## src/rtl/vga_pkg.sv

```systemverilog
// vga_pkg: shared VGA timing defaults, pointer/sync types and timing-total helpers.
package vga_pkg;
   localparam int H_VIS_DEF = 640;
   localparam int H_FP_DEF = 16;
   localparam int H_SYNC_DEF = 96;
   localparam int H_BP_DEF = 48;
   localparam int V_VIS_DEF = 480;
   localparam int V_FP_DEF = 10;
   localparam int V_SYNC_DEF = 2;
   localparam int V_BP_DEF = 33;
   typedef logic [9:0] scan_ptr_t;
   typedef struct packed {
      logic hs;
      logic vs;
      logic blank;
   } sync_bits_t;
   localparam sync_bits_t SYNC_IDLE = '{hs: 1'b0, vs: 1'b0, blank: 1'b1};
   function automatic int h_tot(input int vis, input int fp, input int sync, input int bp);
      return vis + fp + sync + bp;
   endfunction
   function automatic int v_tot(input int vis, input int fp, input int sync, input int bp);
      return vis + fp + sync + bp;
   endfunction
endpackage

```

## src/rtl/vga_sync_delay.sv

```systemverilog
// vga_sync_delay: enabled shift register of sync bits, reset to inactive values.
module vga_sync_delay
   import vga_pkg::*;
#(
   parameter int DEPTH = 2
) (
   input  logic       clk,
   input  logic       rst,
   input  logic       en,
   input  sync_bits_t d,
   output sync_bits_t q
);
   sync_bits_t pipe [DEPTH];
   always_ff @(posedge clk) begin
      if (rst) begin
         for (int i = 0; i < DEPTH; i++) pipe[i] <= SYNC_IDLE;
      end else if (en) begin
         pipe[0] <= d;
         for (int i = 1; i < DEPTH; i++) pipe[i] <= pipe[i-1];
      end
   end
   assign q = pipe[DEPTH-1];
endmodule

```

## src/rtl/vga_scan_gen.sv

```systemverilog
// vga_scan_gen: raster pointer counters, delayed sync/blank, frame_start and generation tick.
module vga_scan_gen
   import vga_pkg::*;
#(
   parameter int H_VIS = H_VIS_DEF,
   parameter int H_FP = H_FP_DEF,
   parameter int H_SYNC = H_SYNC_DEF,
   parameter int H_BP = H_BP_DEF,
   parameter int V_VIS = V_VIS_DEF,
   parameter int V_FP = V_FP_DEF,
   parameter int V_SYNC = V_SYNC_DEF,
   parameter int V_BP = V_BP_DEF,
   parameter int SYNC_DLY = 2,
   parameter int GEN_FRAMES = 30
) (
   input  logic      clk,
   input  logic      rst,
   input  logic      pix_en,
   input  logic      run_mode,
   output scan_ptr_t abs_ptrC,
   output scan_ptr_t abs_ptrR,
   output logic      vis,
   output logic      hsync_n,
   output logic      vsync_n,
   output logic      blank_d,
   output logic      frame_start,
   output logic      gen_tick
);
   localparam int H_TOT = h_tot(H_VIS, H_FP, H_SYNC, H_BP);
   localparam int V_TOT = v_tot(V_VIS, V_FP, V_SYNC, V_BP);
   localparam scan_ptr_t C_LAST = scan_ptr_t'(H_TOT - 1);
   localparam scan_ptr_t R_LAST = scan_ptr_t'(V_TOT - 1);
   localparam scan_ptr_t C_VIS = scan_ptr_t'(H_VIS);
   localparam scan_ptr_t R_VIS = scan_ptr_t'(V_VIS);
   localparam scan_ptr_t HS_BEG = scan_ptr_t'(H_VIS + H_FP);
   localparam scan_ptr_t HS_END = scan_ptr_t'(H_VIS + H_FP + H_SYNC);
   localparam scan_ptr_t VS_BEG = scan_ptr_t'(V_VIS + V_FP);
   localparam scan_ptr_t VS_END = scan_ptr_t'(V_VIS + V_FP + V_SYNC);
   localparam logic [7:0] G_LAST = 8'(GEN_FRAMES - 1);
   logic [7:0] gen_cnt;
   logic       c_end, r_end, wrap;
   sync_bits_t raw, dly;
   assign c_end = abs_ptrC == C_LAST;
   assign r_end = abs_ptrR == R_LAST;
   assign wrap = pix_en && c_end && r_end;
   assign vis = abs_ptrC < C_VIS && abs_ptrR < R_VIS;
   always_comb begin
      raw.hs = abs_ptrC >= HS_BEG && abs_ptrC < HS_END;
      raw.vs = abs_ptrR >= VS_BEG && abs_ptrR < VS_END;
      raw.blank = !vis;
   end
   always_ff @(posedge clk) begin
      if (rst) begin
         abs_ptrC <= '0;
         abs_ptrR <= '0;
         frame_start <= 1'b0;
         gen_tick <= 1'b0;
         gen_cnt <= '0;
      end else begin
         frame_start <= wrap;
         gen_tick <= wrap && run_mode && gen_cnt == G_LAST;
         if (pix_en) abs_ptrC <= c_end ? '0 : abs_ptrC + 1'b1;
         if (pix_en && c_end) abs_ptrR <= r_end ? '0 : abs_ptrR + 1'b1;
         // counting happens at the wrap edge so gen_tick lands with frame_start
         if (wrap && run_mode) gen_cnt <= gen_cnt == G_LAST ? '0 : gen_cnt + 1'b1;
      end
   end
   vga_sync_delay #(.DEPTH(SYNC_DLY)) u_dly (
      .clk(clk),
      .rst(rst),
      .en(pix_en),
      .d(raw),
      .q(dly)
   );
   assign hsync_n = !dly.hs;
   assign vsync_n = !dly.vs;
   assign blank_d = dly.blank;
endmodule
```

## config.mk

```make
export PLATFORM = asap7
export DESIGN_NAME = vga_scan_gen
export DESIGN_NICKNAME = d
export VERILOG_FILES = /design/src/rtl/vga_pkg.sv /design/src/rtl/vga_sync_delay.sv /design/src/rtl/vga_scan_gen.sv
export SDC_FILE = /design/constraint.sdc
export NUM_CORES = 1
export LEC_CHECK = 0
export BUFFER_PORTS_ARGS = -buffer_cell BUFx2_ASAP7_75t_R
export CORE_MARGIN = 3
export CORE_UTILIZATION = 57
export CORNER = BC
export CTS_CLUSTER_DIAMETER = 5
export CTS_CLUSTER_SIZE = 10
export DETAILED_ROUTE_END_ITERATION = 6
export GPL_TIMING_DRIVEN = 0
export PLACE_DENSITY_LB_ADDON = 0.05
export SLEW_MARGIN = 20
export SYNTH_ARGS = -nofsm -noshare
export SYNTH_HDL_FRONTEND = slang
export SYNTH_HIERARCHICAL = 1
export SYNTH_MINIMUM_KEEP_SIZE = 0
export SYNTH_SLANG_ARGS = --single-unit
```

## constraint.sdc

```tcl
# times in ps, capacitances in fF
create_clock -name clk -period 240 [get_ports clk]
set_input_delay 24 -clock clk [delete_from_list [all_inputs] [get_ports clk]]
set_output_delay 24 -clock clk [all_outputs]
set_load 5 [all_outputs]
```

## asap7_excerpts/config.mk

```make
# From asap7/config.mk (excerpt)
# The design's config.mk overrides what is set with ?=.
export DONT_USE_CELLS          = *x1p*_ASAP7* *xp*_ASAP7*
export DONT_USE_CELLS          += SDF* ICG*
export PLACE_DENSITY ?= 0.60
export MIN_ROUTING_LAYER       ?= M2
export MIN_CLK_ROUTING_LAYER   ?= M4
export MAX_ROUTING_LAYER       ?= M7
```

## asap7_excerpts/tech.lef

```lef
# From asap7/lef/asap7_tech_1x_201209.lef (excerpt)
LAYER M1
  TYPE ROUTING ;
  DIRECTION VERTICAL ;
  PITCH 0.036 ;
  WIDTH 0.018 ;
END M1
LAYER M2
  TYPE ROUTING ;
  DIRECTION HORIZONTAL ;
  WIDTH 0.018 ;
  PITCH 0.045 0.036 ;
END M2
LAYER M3
  TYPE ROUTING ;
  DIRECTION VERTICAL ;
  PITCH 0.036 ;
  WIDTH 0.018 ;
END M3
LAYER M4
  TYPE ROUTING ;
  DIRECTION HORIZONTAL ;
  PITCH 0.048 ;
  WIDTH 0.024 ;
END M4
LAYER M5
  TYPE ROUTING ;
  DIRECTION VERTICAL ;
  PITCH 0.048 ;
  WIDTH 0.024 ;
END M5
LAYER M6
  TYPE ROUTING ;
  DIRECTION HORIZONTAL ;
  PITCH 0.064 ;
  WIDTH 0.032 ;
END M6
LAYER M7
  TYPE ROUTING ;
  DIRECTION VERTICAL ;
  PITCH 0.064 ;
  WIDTH 0.032 ;
  TYPE ROUTING ;
  DIRECTION VERTICAL ;
END M7
# From asap7/lef/asap7sc7p5t_28_R_1x_220121a.lef (excerpt)
SITE asap7sc7p5t
  CLASS CORE ;
  SIZE 0.054 BY 0.270 ;
END asap7sc7p5t
```

## asap7_excerpts/setRC.tcl

```tcl
# From asap7/setRC.tcl (excerpt)
# kohm/um and fF/um, for estimates until the routed wires are extracted.
set_layer_rc -layer M2 -resistance 4.62311E-02 -capacitance 1.84542E-01
set_layer_rc -layer M3 -resistance 3.63251E-02 -capacitance 1.53955E-01
set_layer_rc -layer M4 -resistance 2.03083E-02 -capacitance 1.89434E-01
set_layer_rc -layer M5 -resistance 1.93005E-02 -capacitance 1.71593E-01
set_layer_rc -layer M6 -resistance 1.18619E-02 -capacitance 1.76146E-01
set_layer_rc -layer M7 -resistance 1.25311E-02 -capacitance 1.47030E-01
set_wire_rc -signal -resistance 3.23151E-02 -capacitance 1.73323E-01
set_wire_rc -clock -resistance 5.13971E-02 -capacitance 1.44549E-01
```

## asap7_excerpts/cells.lib

```liberty
/* An excerpt, not the whole library; the values are those that the flow read. Cells: for some kinds
   of gate, the type with the most total area after synthesis of run 1. It also covers part of the
   worst setup path after layout of run 1. Some of that path's arcs have their delay table, with
   only the index points near the path's slews and loads. Units and nominal conditions, the same in
   each file, are given once. Everything else is left out. */
/* asap7/lib/NLDM/asap7sc7p5t_AO_RVT_FF_nldm_211120.lib.gz */
library (asap7sc7p5t_AO_RVT_FF_nldm_211120) {
  delay_model : table_lookup;
  capacitive_load_unit (1,ff);
  leakage_power_unit : "1pW";
  time_unit : "1ps";
  voltage_unit : "1V";
  nom_temperature : 0;
  nom_voltage : 0.77;
  operating_conditions (PVT_0P77V_0C) {
    process : 1;
    temperature : 0;
    voltage : 0.77;
  }
  lu_table_template (delay_template_7x7_x1) {
    variable_1 : input_net_transition;
    variable_2 : total_output_net_capacitance;
  }
  cell (AOI21x1_ASAP7_75t_R) {
    area : 0.11664;
    pin (Y) {
      direction : output;
      function : "(!A1 * !B) + (!A2 * !B)";
      max_capacitance : 23.04;
      timing () {
        related_pin : "A2";
        timing_sense : negative_unate;
        timing_type : combinational;
        cell_rise (delay_template_7x7_x1) {
          index_1 ("5, 10, 20, 40");
          index_2 ("0.36, 0.72");
          values ( \
            "6.61904, 7.57595", \
            "7.76555, 8.77546", \
            "9.39493, 10.5845", \
            "11.7534, 13.1869" \
          );
        }
      }
    }
    pin (A1) {
      direction : input;
      capacitance : 1.23979;
    }
    pin (A2) {
      direction : input;
      capacitance : 1.08977;
    }
    pin (B) {
      direction : input;
      capacitance : 1.24162;
    }
  }
}
/* asap7/lib/NLDM/asap7sc7p5t_INVBUF_RVT_FF_nldm_220122.lib.gz */
library (asap7sc7p5t_INVBUF_RVT_FF_nldm_211120) {
  lu_table_template (delay_template_7x7_x1) {
    variable_1 : input_net_transition;
    variable_2 : total_output_net_capacitance;
  }
  cell (BUFx6f_ASAP7_75t_R) {
    area : 0.1458;
    pin (Y) {
      direction : output;
      function : "A";
      max_capacitance : 184.32;
      timing () {
        related_pin : "A";
        timing_sense : positive_unate;
        timing_type : combinational;
        cell_fall (delay_template_7x7_x1) {
          index_1 ("10, 20");
          index_2 ("5.76, 11.52, 23.04");
          values ( \
            "14.9841, 17.745, 22.5971", \
            "18.0847, 20.795, 25.6444" \
          );
        }
      }
    }
    pin (A) {
      direction : input;
      capacitance : 1.33316;
    }
  }
  cell (INVx1_ASAP7_75t_R) {
    area : 0.04374;
    leakage_power () {
      value : 32.6162;
    }
    pin (Y) {
      direction : output;
      function : "!A";
      max_capacitance : 46.08;
    }
    pin (A) {
      direction : input;
      capacitance : 0.683716;
    }
  }
}
/* asap7/lib/NLDM/asap7sc7p5t_SIMPLE_RVT_FF_nldm_211120.lib.gz */
library (asap7sc7p5t_SIMPLE_RVT_FF_nldm_250407) {
  lu_table_template (delay_template_7x7) {
    variable_1 : input_net_transition;
    variable_2 : total_output_net_capacitance;
  }
  cell (AND3x1_ASAP7_75t_R) {
    area : 0.08748;
    cell_leakage_power : 64.4823;
    leakage_power () {
      value : 64.4823;
    }
    pin (Y) {
      direction : output;
      function : "(A * B * C)";
      max_capacitance : 46.08;
    }
    pin (A) {
      direction : input;
      capacitance : 0.653322;
    }
    pin (B) {
      direction : input;
      capacitance : 0.612447;
    }
    pin (C) {
      direction : input;
      capacitance : 0.645417;
    }
  }
  cell (OR2x2_ASAP7_75t_R) {
    area : 0.08748;
    pin (Y) {
      direction : output;
      function : "(A) + (B)";
      max_capacitance : 92.16;
      timing () {
        related_pin : "B";
        timing_sense : positive_unate;
        timing_type : combinational;
        cell_fall (delay_template_7x7) {
          index_1 ("10, 20, 40");
          index_2 ("1.44, 2.88");
          values ( \
            "17.7157, 20.1673", \
            "20.7449, 23.1828", \
            "25.3558, 27.8826" \
          );
        }
      }
    }
    pin (A) {
      direction : input;
      capacitance : 0.574119;
    }
    pin (B) {
      direction : input;
      capacitance : 0.572042;
    }
  }
  cell (OR3x1_ASAP7_75t_R) {
    area : 0.08748;
    cell_leakage_power : 72.8067;
    leakage_power () {
      value : 72.8067;
    }
    pin (Y) {
      direction : output;
      function : "(A) + (B) + (C)";
      max_capacitance : 46.08;
    }
    pin (A) {
      direction : input;
      capacitance : 0.653695;
    }
    pin (B) {
      direction : input;
      capacitance : 0.613187;
    }
    pin (C) {
      direction : input;
      capacitance : 0.646268;
    }
  }
  cell (OR5x1_ASAP7_75t_R) {
    area : 0.11664;
    pin (Y) {
      direction : output;
      function : "(A) + (B) + (C) + (D) + (E)";
      max_capacitance : 46.08;
      timing () {
        related_pin : "B";
        timing_sense : positive_unate;
        timing_type : combinational;
        cell_fall (delay_template_7x7) {
          index_1 ("10, 20");
          index_2 ("1.44, 2.88, 5.76");
          values ( \
            "31.7457, 36.8997, 45.3924", \
            "33.8186, 38.9584, 47.469" \
          );
        }
      }
    }
    pin (A) {
      direction : input;
      capacitance : 0.56734;
    }
    pin (B) {
      direction : input;
      capacitance : 0.522478;
    }
    pin (C) {
      direction : input;
      capacitance : 0.520474;
    }
    pin (D) {
      direction : input;
      capacitance : 0.52088;
    }
    pin (E) {
      direction : input;
      capacitance : 0.561649;
    }
  }
  cell (XNOR2x2_ASAP7_75t_R) {
    area : 0.16038;
    cell_leakage_power : 154.365;
    leakage_power () {
      value : 154.365;
    }
    pin (Y) {
      direction : output;
      function : "(A * B) + (!A * !B)";
      max_capacitance : 92.16;
    }
    pin (A) {
      direction : input;
      capacitance : 1.08224;
    }
    pin (B) {
      direction : input;
      capacitance : 1.01434;
    }
  }
}
/* asap7/lib/NLDM/asap7sc7p5t_SEQ_RVT_FF_nldm_220123.lib */
library (asap7sc7p5t_SEQ_RVT_FF_nldm_220123) {
  lu_table_template (delay_template_7x7) {
    variable_1 : input_net_transition;
    variable_2 : total_output_net_capacitance;
  }
  cell (DFFHQNx1_ASAP7_75t_R) {
    area : 0.2916;
    leakage_power () {
      value : 150.698;
    }
    pin (QN) {
      direction : output;
      function : "IQN";
      max_capacitance : 46.08;
      timing () {
        related_pin : "CLK";
        timing_sense : non_unate;
        timing_type : rising_edge;
        cell_fall (delay_template_7x7) {
          index_1 ("10, 20, 40");
          index_2 ("2.88, 5.76, 11.52");
          values ( \
            "43.095, 51.954, 66.7169", \
            "45.8049, 54.6668, 69.46", \
            "49.7248, 58.5865, 73.3693" \
          );
        }
      }
    }
    pin (CLK) {
      direction : input;
      capacitance : 0.52201;
    }
    pin (D) {
      direction : input;
      capacitance : 0.62135;
    }
    ff (IQN,IQNN) {
      clocked_on : "CLK";
      next_state : "!D";
    }
  }
}
```

-- The excerpt's cells in the synthesized netlist of run 1
- instances and area (cell type ; number ; total area (µm²)):
    DFFHQNx1 ; 36 ; 10.498
    INVx1 ; 37 ; 1.618
    XNOR2x2 ; 8 ; 1.283
    AND3x1 ; 13 ; 1.137
    OR3x1 ; 13 ; 1.137
    OR2x2 ; 7 ; 0.612
    OR5x1 ; 5 ; 0.583
    AOI21x1 ; 2 ; 0.233
    BUFx6f ; 1 ; 0.146
    other types (22) ; 86 ; 8.894
    total ; 208 ; 26.142

-- Slew, load and delay along the final worst setup path of run 1
Extracted parasitics: loads include the wires, and delays are computed at the effective capacitance, not at the whole load.
- path kind: reg2reg
- launch clock arrival: 37.2 ps
- arc by arc (cell type ; timing arc ; edges ; input wire delay (ps) ; input transition (ps) ; fanout ; load (fF) ; arc delay (ps) ; output arrival (ps)):
    DFFHQNx1 ; CLK->QN ; rise->fall ; 0.0 ; 22.7 ; 6 ; 5.17 ; 53.2 ; 90.4
    OR2x2 ; B->Y ; fall->fall ; 0.1 ; 37.0 ; 1 ; 0.60 ; 23.2 ; 113.7
    OR5x1 ; E->Y ; fall->fall ; 0.0 ; 6.8 ; 1 ; 1.69 ; 35.8 ; 149.6
    BUFx6f ; A->Y ; fall->fall ; 0.2 ; 17.0 ; 10 ; 7.26 ; 17.5 ; 167.2
    OR5x1 ; B->Y ; fall->fall ; 0.9 ; 10.7 ; 4 ; 4.19 ; 40.5 ; 208.6
    OR4x1 ; C->Y ; fall->fall ; 0.4 ; 30.7 ; 1 ; 1.18 ; 31.1 ; 240.1
    AOI21x1 ; A2->Y ; fall->rise ; 0.1 ; 12.6 ; 1 ; 0.70 ; 9.2 ; 249.4
- data arrival time: 249.4 ps
- data required time: 269.0 ps
- path slack: 19.6 ps

==> impl_metrics.csv, run 1 <==
group,metric,value,unit
power,ir_worst_vdd,2.86,mV
routing,drc,0,
sta,finalClockSkew,3.61,ps
cts,root_buffer,"BUFx2",
die,io_pins,30,
global_routing,grt_pass1_wl,837,um
place,port_buffers,29,
global_routing,grt_max_degree,11,
global_routing,first_global_vias,1753,
sta,maxSlewViolCount,0,
logic_synthesis,async_flop_share,0,%
critical_path,cp_max_fo,10,
die,die_w,12.8,um
logic_synthesis,syn_nets,212,
cells_and_area,antenna_cells,0,
critical_path,cp.arrival,249,ps
sta,fin_setup_tns,0,ps
outcome,outcome,"complete, no violations",
logic_synthesis,synth_area_leaders,"DFFHQNx1 (40%), INVx1 (6.2%), XNOR2x2 (4.9%), AND3x1 (4.4%), OR3x1 (4.4%)",
routing,dr.first_iter.drc_count,47,
critical_path,critPathSlowestCell,"DFFHQNx1",
routing,drt-wirelength-per-cell,1.76,um
cts,numCtsBuffers,5,
critical_path,cpPeakStageDelay,53,ps
cells_and_area,layout.nets,249,
cells_and_area,layout-drive-gt1-share,35.8,%
cells_and_area,n_fill_cell,238,
critical_path,required,269,ps
sta,rsz0062_at_grt,"false",
global_routing,overflow,0,
job,cap_viol_max_count,0,
place,hpwl,410,um
logic_synthesis,syn_area,26.1,sq um
logic_synthesis,ys_warn_count,33,
place,place_congestion,0.520,
sta,slew_headroom,85.4,%
cts,path_clk_slew,25,ps
sta,setup_viol,0,
die,dieHeight,12.8,um
critical_path,crit_chain,"OR2x2 -> OR5x1 -> BUFx6f -> OR5x1 -> OR4x1 -> AOI21x1",
power,power_density,12700,nW/um^2
critical_path,startpoint_type,"flip-flop",
routing,routed_wl,518,um
logic_synthesis,yosysTopAreaCell,"DFFHQNx1",
logic_synthesis,synth_seq_area_share,40.2,%
sta,tightestPinTransition,46.7,ps
sta,clock.fmax,4540,MHz
routing,firstDrtPassIters,2,
sta,period_needed,220,ps
logic_synthesis,synth_seq_cells,36,
routing,vias_per_cell,6.43,
cts,cts_resized,0,
cts,clock_tree.buffer_depth,2,
power,p_leak,18.8,nW
die,die-area,163,sq um
logic_synthesis,synth_cells,208,
logic_synthesis,avgSynthCellArea,0.126,sq um
logic_synthesis,synth.distinct_cells,31,
global_routing,grt_use_total,3.94,%
cts,cts_tree,"built",
sta,min_period_over_period,91.8,%
routing,num_vias,1889,
logic_synthesis,ys_top_cells_by_count,"INVx1 (37), DFFHQNx1 (36), AND3x1 (13), OR3x1 (13), NAND2x1 (12)",
die,coreArea,43.4,sq um
power,finalPower,0.384,mW
logic_synthesis,yosysTopAreaCellShare,40.2,%
critical_path,worstSetupPathType,"flip-flop to flip-flop",
die,rows,24,
cts,hold_buffers,1,
routing,antenna_left,0,
cells_and_area,area_growth,16.1,%
cts,postCtsSetupBuffers,0,
sta,timing.final.hold_violations,0,
die,initial_core_util,60.2,%
cts,cts.htree.levels,2,
critical_path,critPathMostFrequentCell,"OR5x1",
cts,clkSinkCount,36,
critical_path,worst_setup_path_end_kind,"flip-flop",
cts,clk_latency,39,ps
logic_synthesis,synth_ff_type,"DFFHQNx1",
logic_synthesis,synth_most_common_cell,"INVx1",
hold_path,min-delay-path-class,"primary input to flip-flop",
==> per-stage QoR <==
stage                     hold slack (ps)  cell area [sq um]  std cells  utilization, %  setup WS [ps]
after floorplan                      27.3               26.1        208               -           29.5
after global placement               37.6               29.7        285            68.3           21.1
after detailed placement             37.8               29.7        285            68.3           21.2
after CTS                            9.96               30.4        294            70.0           20.8
after global routing                 8.63               30.4        294            70.0           14.9
final                                10.8               30.4        294            70.0           19.6
==> state kept, by name (all words and copies together) (netlist names) <==
| signal | cells |
|---|---|
| gen_tick | 1 |
| u_dly/pipe | 6 |
| gen_cnt | 8 |
| abs_ptrC | 10 |
| frame_start | 1 |
| abs_ptrR | 10 |
==> cell type report <==
class / count / area, sq um / share of cell area, %
clock buffer: 8 / 0.627 / 2.07
multi-input combinational: 124 / 13.2 / 43.4
buffer: 7 / 0.583 / 1.92
timing repair buffer: 30 / 2.19 / 7.20
sequential: 36 / 10.5 / 34.6
tap: 48 / 1.40 / 4.61
inverter: 41 / 1.88 / 6.20
==> per-layer routing <==
metal	track usage (%)	wire length, um	up-vias
M4	2.83	68	20
M3	7.51	244	97
M6	0	0	0
M7	0	0	-
M1	-	-	780
M5	1.03	13	0
M2	7.85	192	992
==> worst max-delay path, delay by kind of cell (launching register included) <==
kind            cells  cell delay, ps
buf+inv             1              17
compound gates      1               9
simple gates        4             131
flops               1              53
==> placed cells by master (no fill, tap or decap) <==
cell type	synthesis	final
AOI21x1	2	2
AND5x2	1	1
INVx4	1	1
OR4x1	6	6
OAI21x1	7	7
XOR2x2	1	1
NAND2x1	12	12
NOR3x1	1	1
OR5x2	1	1
AOI221x1	1	1
OA211x2	7	7
BUFx4f	0	1
BUFx2	6	43
AO21x2	1	1
OR2x2	7	7
OR3x1	13	13
OA21x2	1	1
INVx1	37	37
OR5x1	5	5
AND3x1	13	13
NOR2x1	4	4
INVx2	3	3
AND4x1	5	5
AND2x2	10	10
AND5x1	6	6
BUFx6f	1	1
AND3x2	2	2
XNOR2x2	8	8
DFFHQNx1	36	36
AOI211x1	2	2
AOI22x1	1	1
AO21x1	7	7
==> logic make-up after synthesis <==
group | after synthesis | synth area share, %
and+or+nand+nor | 86 | 32.0
AOI/OAI and AO/OA | 29 | 12.9
buffers and inverters | 48 | 9.43
DFF | 36 | 40.2
xor gates and xnor gates | 9 | 5.52
==> power breakdown <==
group          internal (mW)  leakage, nW  switching [mW]
Clock                 0.0486        0.391          0.0753
Combinational         0.0129         12.5          0.0168
Sequential             0.228         5.86         0.00250
Total                  0.290         18.8          0.0946
==> final timing paths <==
kind	slack (ps)	from	depth (start not counted)	to
max reg2reg	20	abs_ptrC[4]$_SDFFE_PP0P_	6	gen_cnt[1]$_SDFFE_PP0P_
min	11	rst	3	u_dly/pipe[0][0]$_SDFFCE_PN1P_
max	20	abs_ptrC[4]$_SDFFE_PP0P_	6	gen_cnt[1]$_SDFFE_PP0P_
min reg2reg	39	gen_cnt[4]$_SDFFE_PP0P_	1	gen_cnt[4]$_SDFFE_PP0P_
Power figures use the tool's default switching activity.
==> run 2: changes to the inputs <==
--- a/config.mk
+++ b/config.mk
@@ -13,7 +13,7 @@
 export CTS_CLUSTER_SIZE = 10
 export DETAILED_ROUTE_END_ITERATION = 6
 export GPL_TIMING_DRIVEN = 0
-export PLACE_DENSITY_LB_ADDON = 0.05
+export PLACE_DENSITY = 0.78
 export SLEW_MARGIN = 20
 export SYNTH_ARGS = -nofsm -noshare
 export SYNTH_HDL_FRONTEND = slang
==> impl_metrics.csv, run 2 (same netlist as run 1, synthesis figures left out) <==
group,metric,value,unit
outcome,outcome,"complete, no violations",
routing,antenna_left,0,
die,coreArea,43.4,sq um
hold_path,min_path_cells,3,
critical_path,cp_max_fo,10,
power,ir_worst_vdd,2.74,mV
routing,drt-wirelength-per-cell,1.69,um
routing,drc,0,
sta,fin_setup_tns,0,ps
cells_and_area,n_fill_cell,231,
place,port_buffers,29,
cells_and_area,top_regs,"abs_ptrC (10), abs_ptrR (10), gen_cnt (8)",
sta,maxSlewViolCount,0,
critical_path,startpoint_type,"flip-flop",
cts,path_clk_slew,24,ps
sta,period_needed,221,ps
sta,timing.final.hold_violations,0,
critical_path,required,269,ps
sta,min_period_over_period,92.0,%
global_routing,first_global_vias,1606,
place,place_congestion,0.506,
die,initial_core_util,60.2,%
cts,numCtsBuffers,5,
cells_and_area,antenna_cells,0,
cts,clk_latency,39,ps
cells_and_area,layout.nets,249,
die,die-area,163,sq um
place,hpwl,382,um
sta,slew_headroom,84.4,%
cells_and_area,final_common_cell,"BUFx2",
routing,firstDrtPassIters,2,
cts,clock_tree.buffer_depth,2,
critical_path,worstSetupPathType,"flip-flop to flip-flop",
global_routing,grt_use_total,3.66,%
sta,tightestPinTransition,50.1,ps
cells_and_area,most-common-layout-cells,"BUFx2 (43), INVx1 (37), DFFHQNx1 (36), OR3x1 (13), AND3x1 (13)",
cts,root_buffer,"BUFx2",
die,die_w,12.8,um
sta,clock.fmax,4530,MHz
power,finalPower,0.384,mW
routing,num_vias,1878,
global_routing,grt_max_degree,11,
critical_path,worst_setup_path_end_kind,"flip-flop",
die,dieHeight,12.8,um
hold_path,min-delay-path-class,"primary input to flip-flop",
sta,setup_ws,19.1,ps
cells_and_area,area_growth,16.1,%
critical_path,reg2reg_depth,6,
job,cap_viol_max_count,0,
critical_path,cp.arrival,249,ps
sta,setup_viol,0,
global_routing,overflow,0,
routing,vias_per_cell,6.39,
routing,dr.first_iter.drc_count,61,
sta,rsz0062_at_grt,"false",
global_routing,grt_pass1_wl,776,um
power,p_leak,18.8,nW
power,power_density,12600,nW/um^2
cts,cts_tree,"built",
cts,postCtsSetupBuffers,0,
cells_and_area,layout-drive-gt1-share,35.8,%
sta,finalClockSkew,4.10,ps
cts,cts.htree.levels,2,
die,rows,24,
die,io_pins,30,
routing,routed_wl,498,um
place,post-place-ws,21.9,ps
cts,clkSinkCount,36,
run 2: what timing repair did:
action / in CTS / in global routing
hold buffers: 1 / 0
endpoints found under the hold margin: 1 / 0
resized for setup: 0 / 0
run 2: routing by layer:
layer,part of all wire (%),routed length [um],GRT usage (%),vias to the layer above
M3,44,219,6.39,103
M7,0,0,0,-
M1,-,-,-,780
M4,14,69,2.66,23
M6,0,0,0,0
M2,39,192,7.89,972
M5,3.2,16,1.01,0
run 2: final timing paths:
check                                              start                        endpoint  slack (ps)
worst max-delay path            abs_ptrC[4]$_SDFFE_PP0P_         gen_cnt[1]$_SDFFE_PP0P_          19
worst min-delay path                                 rst  u_dly/pipe[0][0]$_SDFFCE_PN1P_          13
worst max register to register  abs_ptrC[4]$_SDFFE_PP0P_         gen_cnt[1]$_SDFFE_PP0P_          19
worst min register to register   gen_cnt[4]$_SDFFE_PP0P_         gen_cnt[4]$_SDFFE_PP0P_          38
run 2: metrics by stage:
stage / cells / cell area (sq um) / hold WS (ps) / utilization, %
detailed placement: 285 / 29.7 / 37.2 / 68.3
global placement: 285 / 29.7 / 37.4 / 68.3
global route: 294 / 30.4 / 11.3 / 70.0
CTS: 294 / 30.4 / 11.5 / 70.0
finish: 294 / 30.4 / 12.7 / 70.0
floorplan: 208 / 26.1 / 27.3 / -
run 2: final cells by class:
cell class,count,area (sq um),share of cell area [%]
multi-input cells,124,13.2,43.4
flip-flops and latches,36,10.5,34.6
repair buffers,30,2.19,7.20
inverters,41,1.88,6.20
well taps,48,1.40,4.61
clock buffers,8,0.627,2.07
plain buffers,7,0.583,1.92
run 2: power by group:
group,leakage [nW],switching [mW],total (mW),internal (mW)
combinational,12.5,0.0168,0.0297,0.0129
sequential,5.86,0.00246,0.231,0.228
clock,0.391,0.0749,0.124,0.0487
run 2: critical path: stages (launching register included):
cell,delay [ps]
DFFHQNx1,54
OR2x2,23
OR5x1,35
BUFx6f,17
OR5x1,40
OR4x1,31
AOI21x1,9
==> run 3: changes to the inputs <==
--- a/config.mk
+++ b/config.mk
@@ -5,15 +5,15 @@
 export SDC_FILE = /design/constraint.sdc
 export NUM_CORES = 1
 export LEC_CHECK = 0
-export BUFFER_PORTS_ARGS = -buffer_cell BUFx2_ASAP7_75t_R
 export CORE_MARGIN = 3
-export CORE_UTILIZATION = 57
+export CORE_UTILIZATION = 62
 export CORNER = BC
 export CTS_CLUSTER_DIAMETER = 5
 export CTS_CLUSTER_SIZE = 10
 export DETAILED_ROUTE_END_ITERATION = 6
+export DONT_BUFFER_PORTS = 1
 export GPL_TIMING_DRIVEN = 0
-export PLACE_DENSITY = 0.78
+export PLACE_DENSITY = 0.77
 export SLEW_MARGIN = 20
 export SYNTH_ARGS = -nofsm -noshare
 export SYNTH_HDL_FRONTEND = slang
==> impl_metrics.csv, run 3 (same netlist as run 1, synthesis figures left out) <==
group,metric,value,unit
sta,period_needed,224,ps
critical_path,worst_setup_path_end_kind,"flip-flop",
cts,root_buffer,"BUFx2",
global_routing,grt_use_total,3.91,%
cells_and_area,top_regs,"abs_ptrC (10), abs_ptrR (10), gen_cnt (8)",
routing,antenna_left,0,
critical_path,cpPeakStageDelay,55,ps
global_routing,overflow,0,
critical_path,crit_chain,"OR2x2 -> OR5x1 -> BUFx6f -> OR5x1 -> OR4x1 -> AOI21x1",
sta,setup_viol,0,
routing,vias_per_cell,6.97,
cells_and_area,layout.nets,223,
power,ir_worst_vdd,6.66,mV
cts,clkSinkCount,36,
sta,tightestPinTransition,53.2,ps
routing,wl_m4,77,um
cts,cts.htree.levels,2,
critical_path,critPathMostFrequentCell,"OR5x1",
routing,dr.first_iter.drc_count,64,
die,die-area,156,sq um
critical_path,worst-path-buf-inv,1,
cells_and_area,final_cells,266,
routing,drt-wirelength-per-cell,1.88,um
sta,slew_headroom,83.4,%
cells_and_area,n_fill_cell,200,
critical_path,cp_max_fo,10,
place,place_inst,254,
die,dieHeight,12.5,um
critical_path,startpoint_type,"flip-flop",
critical_path,critPathSlowestCell,"DFFHQNx1",
cells_and_area,layout-drive-gt1-share,28.2,%
job,cap_viol_max_count,0,
place,place_congestion,0.515,
outcome,outcome,"complete, no violations",
critical_path,required,269,ps
cts,numCtsBuffers,5,
power,p_leak,17.5,nW
power,power_density,15700,nW/um^2
sta,maxSlewViolCount,0,
power,finalPower,0.453,mW
place,port_buffers,0,
die,io_pins,30,
routing,drc,0,
cells_and_area,antenna_cells,0,
cts,clock_tree.buffer_depth,2,
critical_path,cp.arrival,253,ps
global_routing,grt_max_degree,13,
sta,finalClockSkew,3.23,ps
routing,m3_wirelength,228,um
sta,rsz0062_at_grt,"false",
cts,path_clk_slew,27,ps
cts,cts_tree,"built",
cells_and_area,area_growth,10.5,%
sta,timing.final.hold_violations,0,
critical_path,worstSetupPathType,"flip-flop to flip-flop",
global_routing,first_global_vias,1655,
hold_path,min-delay-path-class,"primary input to flip-flop",
global_routing,grt_pass1_wl,780,um
critical_path,startpoint,"abs_ptrC[4]$_SDFFE_PP0P_",
die,die_w,12.5,um
cells_and_area,final_common_cell,"INVx1",
cells_and_area,fin_util,72.4,%
cts,postCtsSetupBuffers,0,
cts,clk_latency,39,ps
routing,firstDrtPassIters,2,
die,initial_core_util,65.5,%
hold_path,hp-start,"rst",
place,hpwl,386,um
critical_path,worstReg2RegStart,"abs_ptrC[4]$_SDFFE_PP0P_",
sta,whs,2.81,ps
sta,clock.fmax,4470,MHz
routing,wl_m2,175,um
cells_and_area,most-common-layout-cells,"INVx1 (37), DFFHQNx1 (36), BUFx2 (15), OR3x1 (13), AND3x1 (13)",
die,rows,23,
die,coreArea,39.9,sq um
sta,fin_setup_tns,0,ps
critical_path,path_delay_family,"simple AND/OR/NAND/NOR gates",
sta,min_period_over_period,93.2,%
routing,num_vias,1853,
routing,routed_wl,500,um
[run 3: changes by cell type in the layout (fill, tap and decap cells not counted), sizes merged]
cell and change:
BUF -27, INV +1
[run 3: through the flow]
step / cell area (sq um) / setup slack (ps)
2_1_floorplan: 26.1 / 29.5
6_report: 28.9 / 16.4
4_1_cts: 28.8 / 17.3
3_3_place_gp: 27.5 / 20.6
5_1_grt: 28.9 / 11.0
3_5_place_dp: 27.5 / 20.4
[run 3: report_power, final]
group | internal, mW | switching, mW | leakage, nW
clock network | 0.114 | 0.0816 | 0.951
logic | 0.0111 | 0.0156 | 10.7
registers | 0.228 | 0.00245 | 5.86
[run 3: layout make-up]
type / instances / area (sq um) / share of cell area, %
Clock inverter: 1 / 0.0729 / 0.252
Buffer: 7 / 0.583 / 2.02
Tap cell: 46 / 1.34 / 4.64
Timing Repair Buffer: 4 / 0.292 / 1.01
Multi-Input combinational cell: 124 / 13.2 / 45.6
Sequential cell: 36 / 10.5 / 36.3
Clock buffer: 7 / 1.04 / 3.58
Inverter: 41 / 1.88 / 6.51
[run 3: timing repair]
item                                    4_1_cts  5_1_grt
endpoints found under the setup margin        0        0
endpoints found under the hold margin         9        1
resized for setup                             0        0
hold buffers                                  3        1
[run 3: worst paths after layout]
check | endpoint | slack (ps) | depth (start not counted)
min | u_dly/pipe[0][3]$_SDFFCE_PN1P_ | 3 | 3
min reg2reg | gen_cnt[4]$_SDFFE_PP0P_ | 39 | 1
max reg2reg | gen_cnt[1]$_SDFFE_PP0P_ | 16 | 6
max | gen_cnt[1]$_SDFFE_PP0P_ | 16 | 6
[run 3: worst reg2reg max path: cells and delay by family (launching register included)]
family,cells,stage delay [ps]
DFF,1,55
buffers and inverters,1,17
and+or+nand+nor,4,133
AOI/OAI and AO/OA,1,9
[run 3: layer usage]
metal  part of all wire, %  track usage [%]  vias to the layer above
M7                       0                0                        -
M6                    0.20                0                        0
M5                     3.4             1.19                        3
M4                      15             2.99                       27
M3                      46             7.39                      121
M2                      35             7.58                      974
M1                       -                -                      728
